### src/rtl/replacing_tag_directory.sv
// Purpose: fully associative tag directory with exact recency order, victim selection and explicit eviction.
// Latency: lookup and allocation choice are combinational from registered state; updates land on the next clock edge.
// Backpressure: none; allocate, search and evict are accepted every cycle. Optional macro REPLACING_TAG_DIRECTORY_SEARCH_TOUCH_EN makes search hits refresh recency (LRU instead of FIFO).
module replacing_tag_directory #(
  parameter  int WIDTH       = 8,
  parameter  int DEPTH       = 16,
  localparam int INDEX_WIDTH = $clog2(DEPTH),
  localparam int COUNT_WIDTH = $clog2(DEPTH + 1)
) (
  input  logic                   clock,
  input  logic                   reset,
  output logic                   full,
  output logic                   empty,
  output logic [COUNT_WIDTH-1:0] count,
  input  logic                   allocate_enable,
  input  logic [WIDTH-1:0]       allocate_tag,
  output logic [INDEX_WIDTH-1:0] allocate_index,
  output logic                   allocate_victim_valid,
  output logic [WIDTH-1:0]       allocate_victim_tag,
  input  logic                   search_enable,
  input  logic [WIDTH-1:0]       search_tag,
  output logic                   search_hit,
  output logic [INDEX_WIDTH-1:0] search_index,
  input  logic                   evict_enable,
  input  logic [INDEX_WIDTH-1:0] evict_index
);

  // Registered directory state; age 0 is the most recently written or touched entry.
  logic [DEPTH-1:0]       valid_q;
  logic [WIDTH-1:0]       tag_q [DEPTH];
  logic [INDEX_WIDTH-1:0] age_q [DEPTH];

  logic [DEPTH-1:0]       valid_d;
  logic [WIDTH-1:0]       tag_d [DEPTH];
  logic [INDEX_WIDTH-1:0] age_d [DEPTH];

  logic                   dup_found;
  logic [INDEX_WIDTH-1:0] dup_index;
  logic                   free_found;
  logic [INDEX_WIDTH-1:0] free_index;
  logic                   oldest_found;
  logic [INDEX_WIDTH-1:0] oldest_index;
  logic [INDEX_WIDTH-1:0] oldest_age;

  logic                   evict_hit;
  logic                   touch_hit;
  logic [INDEX_WIDTH-1:0] touch_age;
  logic                   alloc_was_valid;
  logic [INDEX_WIDTH-1:0] alloc_age;

  // Occupancy flags and population count of the valid vector.
  always_comb begin
    count = '0;
    for (int i = 0; i < DEPTH; i++) begin
      if (valid_q[i]) begin
        count = count + COUNT_WIDTH'(1);
      end
    end
    full  = &valid_q;
    empty = ~|valid_q;
  end

  // Lookup: descending scan so the lowest matching index wins.
  always_comb begin
    search_hit   = 1'b0;
    search_index = '0;
    for (int i = DEPTH - 1; i >= 0; i--) begin
      if (search_enable && valid_q[i] && (tag_q[i] == search_tag)) begin
        search_hit   = 1'b1;
        search_index = INDEX_WIDTH'(i);
      end
    end
  end

  // Candidate entries for allocation: existing copy of the tag, lowest free slot, oldest valid entry.
  always_comb begin
    dup_found    = 1'b0;
    dup_index    = '0;
    free_found   = 1'b0;
    free_index   = '0;
    oldest_found = 1'b0;
    oldest_index = '0;
    oldest_age   = '0;
    for (int i = DEPTH - 1; i >= 0; i--) begin
      if (valid_q[i] && (tag_q[i] == allocate_tag)) begin
        dup_found = 1'b1;
        dup_index = INDEX_WIDTH'(i);
      end
      if (!valid_q[i]) begin
        free_found = 1'b1;
        free_index = INDEX_WIDTH'(i);
      end
    end
    for (int i = 0; i < DEPTH; i++) begin
      if (valid_q[i] && (!oldest_found || (age_q[i] > oldest_age))) begin
        oldest_found = 1'b1;
        oldest_index = INDEX_WIDTH'(i);
        oldest_age   = age_q[i];
      end
    end
  end

  // Allocation priority: reuse a duplicate, then fill a hole, and only then displace the oldest entry.
  always_comb begin
    allocate_index        = '0;
    allocate_victim_valid = 1'b0;
    allocate_victim_tag   = '0;
    if (dup_found) begin
      allocate_index = dup_index;
    end else if (free_found) begin
      allocate_index = free_index;
    end else begin
      allocate_index        = oldest_index;
      allocate_victim_valid = 1'b1;
      allocate_victim_tag   = tag_q[oldest_index];
    end
  end

  // Next state applied in order evict -> touch -> allocate so the allocated entry always ends youngest.
  always_comb begin
    valid_d         = valid_q;
    tag_d           = tag_q;
    age_d           = age_q;
    touch_hit       = 1'b0;
    touch_age       = '0;
    alloc_was_valid = 1'b0;
    alloc_age       = '0;

    // An allocation landing on the evicted slot overrides the eviction.
    evict_hit = evict_enable && valid_q[evict_index] &&
                !(allocate_enable && (allocate_index == evict_index));
    if (evict_hit) begin
      for (int j = 0; j < DEPTH; j++) begin
        if (valid_q[j] && (age_q[j] > age_q[evict_index])) begin
          age_d[j] = age_q[j] - INDEX_WIDTH'(1);
        end
      end
      valid_d[evict_index] = 1'b0;
      age_d[evict_index]   = '0;
    end

`ifdef REPLACING_TAG_DIRECTORY_SEARCH_TOUCH_EN
    touch_hit = search_hit && valid_d[search_index] &&
                !(allocate_enable && (allocate_index == search_index));
`endif
    if (touch_hit) begin
      touch_age = age_d[search_index];
      for (int j = 0; j < DEPTH; j++) begin
        if (valid_d[j] && (age_d[j] < touch_age)) begin
          age_d[j] = age_d[j] + INDEX_WIDTH'(1);
        end
      end
      age_d[search_index] = '0;
    end

    if (allocate_enable) begin
      alloc_was_valid = valid_d[allocate_index];
      alloc_age       = age_d[allocate_index];
      for (int j = 0; j < DEPTH; j++) begin
        if ((INDEX_WIDTH'(j) != allocate_index) && valid_d[j] &&
            (!alloc_was_valid || (age_d[j] < alloc_age))) begin
          age_d[j] = age_d[j] + INDEX_WIDTH'(1);
        end
      end
      valid_d[allocate_index] = 1'b1;
      tag_d[allocate_index]   = allocate_tag;
      age_d[allocate_index]   = '0;
    end
  end

  // State register; reset overrides every same-cycle request.
  always_ff @(posedge clock) begin
    if (reset) begin
      valid_q <= '0;
      for (int i = 0; i < DEPTH; i++) begin
        tag_q[i] <= '0;
        age_q[i] <= '0;
      end
    end else begin
      valid_q <= valid_d;
      for (int i = 0; i < DEPTH; i++) begin
        tag_q[i] <= tag_d[i];
        age_q[i] <= age_d[i];
      end
    end
  end

endmodule

### config.mk
export PLATFORM = asap7
export DESIGN_NAME = replacing_tag_directory
export DESIGN_NICKNAME = d
export VERILOG_FILES = /design/src/rtl/replacing_tag_directory.sv
export SDC_FILE = /design/constraint.sdc
export NUM_CORES = 1
export LEC_CHECK = 0
export ABC_AREA = 1
export BUFFER_PORTS_ARGS = -buffer_cell BUFx2_ASAP7_75t_R
export CAP_MARGIN = 20
export CORE_MARGIN = 3
export CORE_UTILIZATION = 50
export CORNER = WC
export DETAILED_ROUTE_END_ITERATION = 16
export HOLD_SLACK_MARGIN = 3.0
export PLACE_DENSITY = 0.71
export SLEW_MARGIN = 0
export SYNTH_ARGS = -nofsm -noshare
export SYNTH_HDL_FRONTEND = slang
export SYNTH_SLANG_ARGS = --single-unit
### constraint.sdc
# times in ps, capacitances in fF
create_clock -name clock -period 3680 [get_ports clock]
set_clock_uncertainty 20 [all_clocks]
set_input_delay 552 -clock clock [delete_from_list [all_inputs] [get_ports clock]]
set_output_delay 552 -clock clock [all_outputs]
set_load 2 [all_outputs]
==> impl_results.md <==
* Final routed DRC violation total at 0
* Nets at 4275
* Slew Viols, Final at 0
* Fillers at 4565
* Final Setup Violations at 76
* Share of layout cells above drive strength 1 at 0.326
* Top-Level Pins at 50
* Gate Count Post-Synth at 4030
* CP Capture Type: output pin
* Max FO, Critical Path at 8
* CTS tree: built
* Failing checks: setup timing
* Clock power frac at 0.305
* Syn nets at between 4000 and 5000
* First-pass GRT wire length at 18.6 mm
* Max cap viols at 0
* Worst-Skew Late Latency at 131 ps
* Fin Setup TNS at -2695 ps
* Die extent in y at around 35 um
* Crit path DAT at ~3200 ps
* Max incr delay on CP at between 80 and 90 ps
* Peak Freq at 262 MHz
* Cell Area, Synth at about 430 um^2
* YS warnings at 1
* Critical Path Slowest Stage Cell: DFFHQNx1
* Area growth syn-to-layout at 8.76%
* Die Area at 1250 um^2
* Post-detail-place hpwl at a little under 10 mm
* Worst-margin pin slew at ~300 ps
* Global route total overflow at 0
* Sequential element share of the synthesized area at 0.141
* Vias in the first global route at about 31000
* Power density over the cells at 338 nW/um^2
* Sw power at 0.0000520 W
* Commonest non-fill, non-tap cell in the layout: INVx1
* TritonCTS Buffers at 16
* All-Layer GR Usage at 0.117
* Via-to-Cell Ratio at 8.19
* ANT nets after route at 0
* Final Cycle Share at 1.04
* Max rail drop VDD at approximately 0.00030 V
* Final Hold Vio Count at 0
* # diodes at 0
* IO buf count at 49
* Slew margin rel. at 0.0765
* Clk slew on worst S/H paths at 24 ps
* Horiz. Die Dim at 35.4 um
* Row count at 107
* Clock root buffer: BUFx8
* Switching share of power at 0.328
* Power, Total at around 0.00016 W
* Async SR Flop Fraction at 0
* Pin count of the biggest net entering global routing at 78
* Cell internal pwr at 0.0000995 W
* Hold Slack at 83.3 ps
* Flops & latches, synth at 208
* Primary FF master, synth: DFFHQNx1
* Count of different cell masters after synthesis at about 40
* Vias at approximately 37000
* Worst setup SP type: register
* Status: finished, violations left
* CP required at slightly above 3000 ps
* Drt first pass iters at 6
* Critical path class: reg2out
* Core Util, Final at 0.554
* Leak at around 7000 nW
* CTS sink cnt at 208
* WL final at 12.9 mm
* Post-route minimum period at approximately 3800 ps
* Worst setup margin at -135 ps
* Most frequent cells in the layout: INVx1, NAND2x1, NOR2x1
* Initial DRC count at 688
* Post-DR wirelength/cell at 2.86 um
* Synthesized area per cell at 0.107 um^2
* CTS Buffer Depth at 3
* Unrepaired setup endpoints after global routing: true
* Worst slack at placement at -10.9 ps
* Core outline area at 847 um^2
* Reg power frac at 0.345
* Comb pwr share at 0.350
* Starting Density at 0.509
* Placer Congestion at 0.657
* H-tree depth at 1
* Most frequent CP cell: OAI21x1
* Worst Hold Class: reg2reg
[area by class of cell]
cell class                 count  area [um^2]  area share
inverter                     542         24.1      0.0513
tap                          268         7.81      0.0167
clock inverter                 7        0.977     0.00208
timing repair buffer         546         48.7       0.104
multi-input combinational   2932          322       0.685
clock buffer                  21         5.45      0.0116
sequential                   208         60.7       0.129
[final timing paths]
kind | start | endpoint | slack, ps | cells past startpoint
worst max register to register | valid_q[0]$_SDFF_PP0_ | age_q[18]$_SDFF_PP0_ | -38 | 112
worst min register to register | tag_q[6]$_SDFFE_PP0P_ | tag_q[6]$_SDFFE_PP0P_ | 83 | 1
worst min-delay path | tag_q[6]$_SDFFE_PP0P_ | tag_q[6]$_SDFFE_PP0P_ | 83 | 1
worst max-delay path | valid_q[0]$_SDFF_PP0_ | allocate_victim_tag[6] | -135 | 93
[worst max-delay path: cells and delay by family (launching register included)]
family | cells | cell delay [ps]
AOI/OAI and AO/OA | 42 | 1408
buffers and inverters | 17 | 650
and+or+nand+nor | 34 | 946
DFF | 1 | 88
[power groups by stage]
stage | clock, W | sequential (W) | combinational (W)
after floorplan | 0 | 0.0000563 | 0.0000407
after global placement | 0 | 0.0000564 | 0.0000495
after detailed placement | 0 | 0.0000564 | 0.0000497
after CTS | 0.0000480 | 0.0000547 | 0.0000522
after global routing | 0.0000499 | 0.0000546 | 0.0000568
final | 0.0000484 | 0.0000546 | 0.0000554
[synthesized netlist by cell type, types with 112 or more instances]
cell type,count,share of area
DFFHQNx1,208,0.14
XOR2x2,112,0.042
INVx1,533,0.054
OAI21x1,296,0.080
AND3x1,123,0.025
AO21x1,188,0.038
OA21x2,205,0.048
NOR2x1,384,0.078
OA211x2,113,0.031
AOI21x1,292,0.079
NAND2x1,492,0.10
AND2x2,192,0.039
BUFx2,305,0.052
[metrics by stage]
stage	area, um^2	instances
6_report	469	4524
5_1_grt	469	4524
4_1_cts	461	4463
3_5_place_dp	448	4381
3_3_place_gp	448	4381
2_1_floorplan	433	4030
[timing repair]
action                                  in CTS  in global routing
gates cloned                                 6                  4
hold buffers                                 0                  0
endpoints found under the setup margin      51                 76
resized for setup                           58                 85
pin swaps                                   69                128
setup buffers                               48                 57
[layer usage]
layer  wire, um  share of wire  global-route usage  up-vias
M5          278          0.021              0.0164       24
M1            -              -                   -    13700
M3         6210           0.48               0.239     3176
M4         2160           0.17              0.0420      238
M6           32         0.0025                   0        0
M2         4270           0.33               0.268    19900
M7            0              0                   0        -
[cells by family after synthesis]
logic type,Yosys count,synth area share
AOI/OAI and AO/OA,1275,0.337
xor gates and xnor gates,178,0.0662
adders and majority gates,15,0.00524
buffers and inverters,890,0.119
DFF,208,0.141
and+or+nand+nor,1464,0.332
[sequential cells by signal (all words and copies together) (netlist names)]
| name | flops |
|---|---|
| tag_q | 128 |
| age_q | 64 |
| valid_q | 16 |
Power figures use the tool's default switching activity.
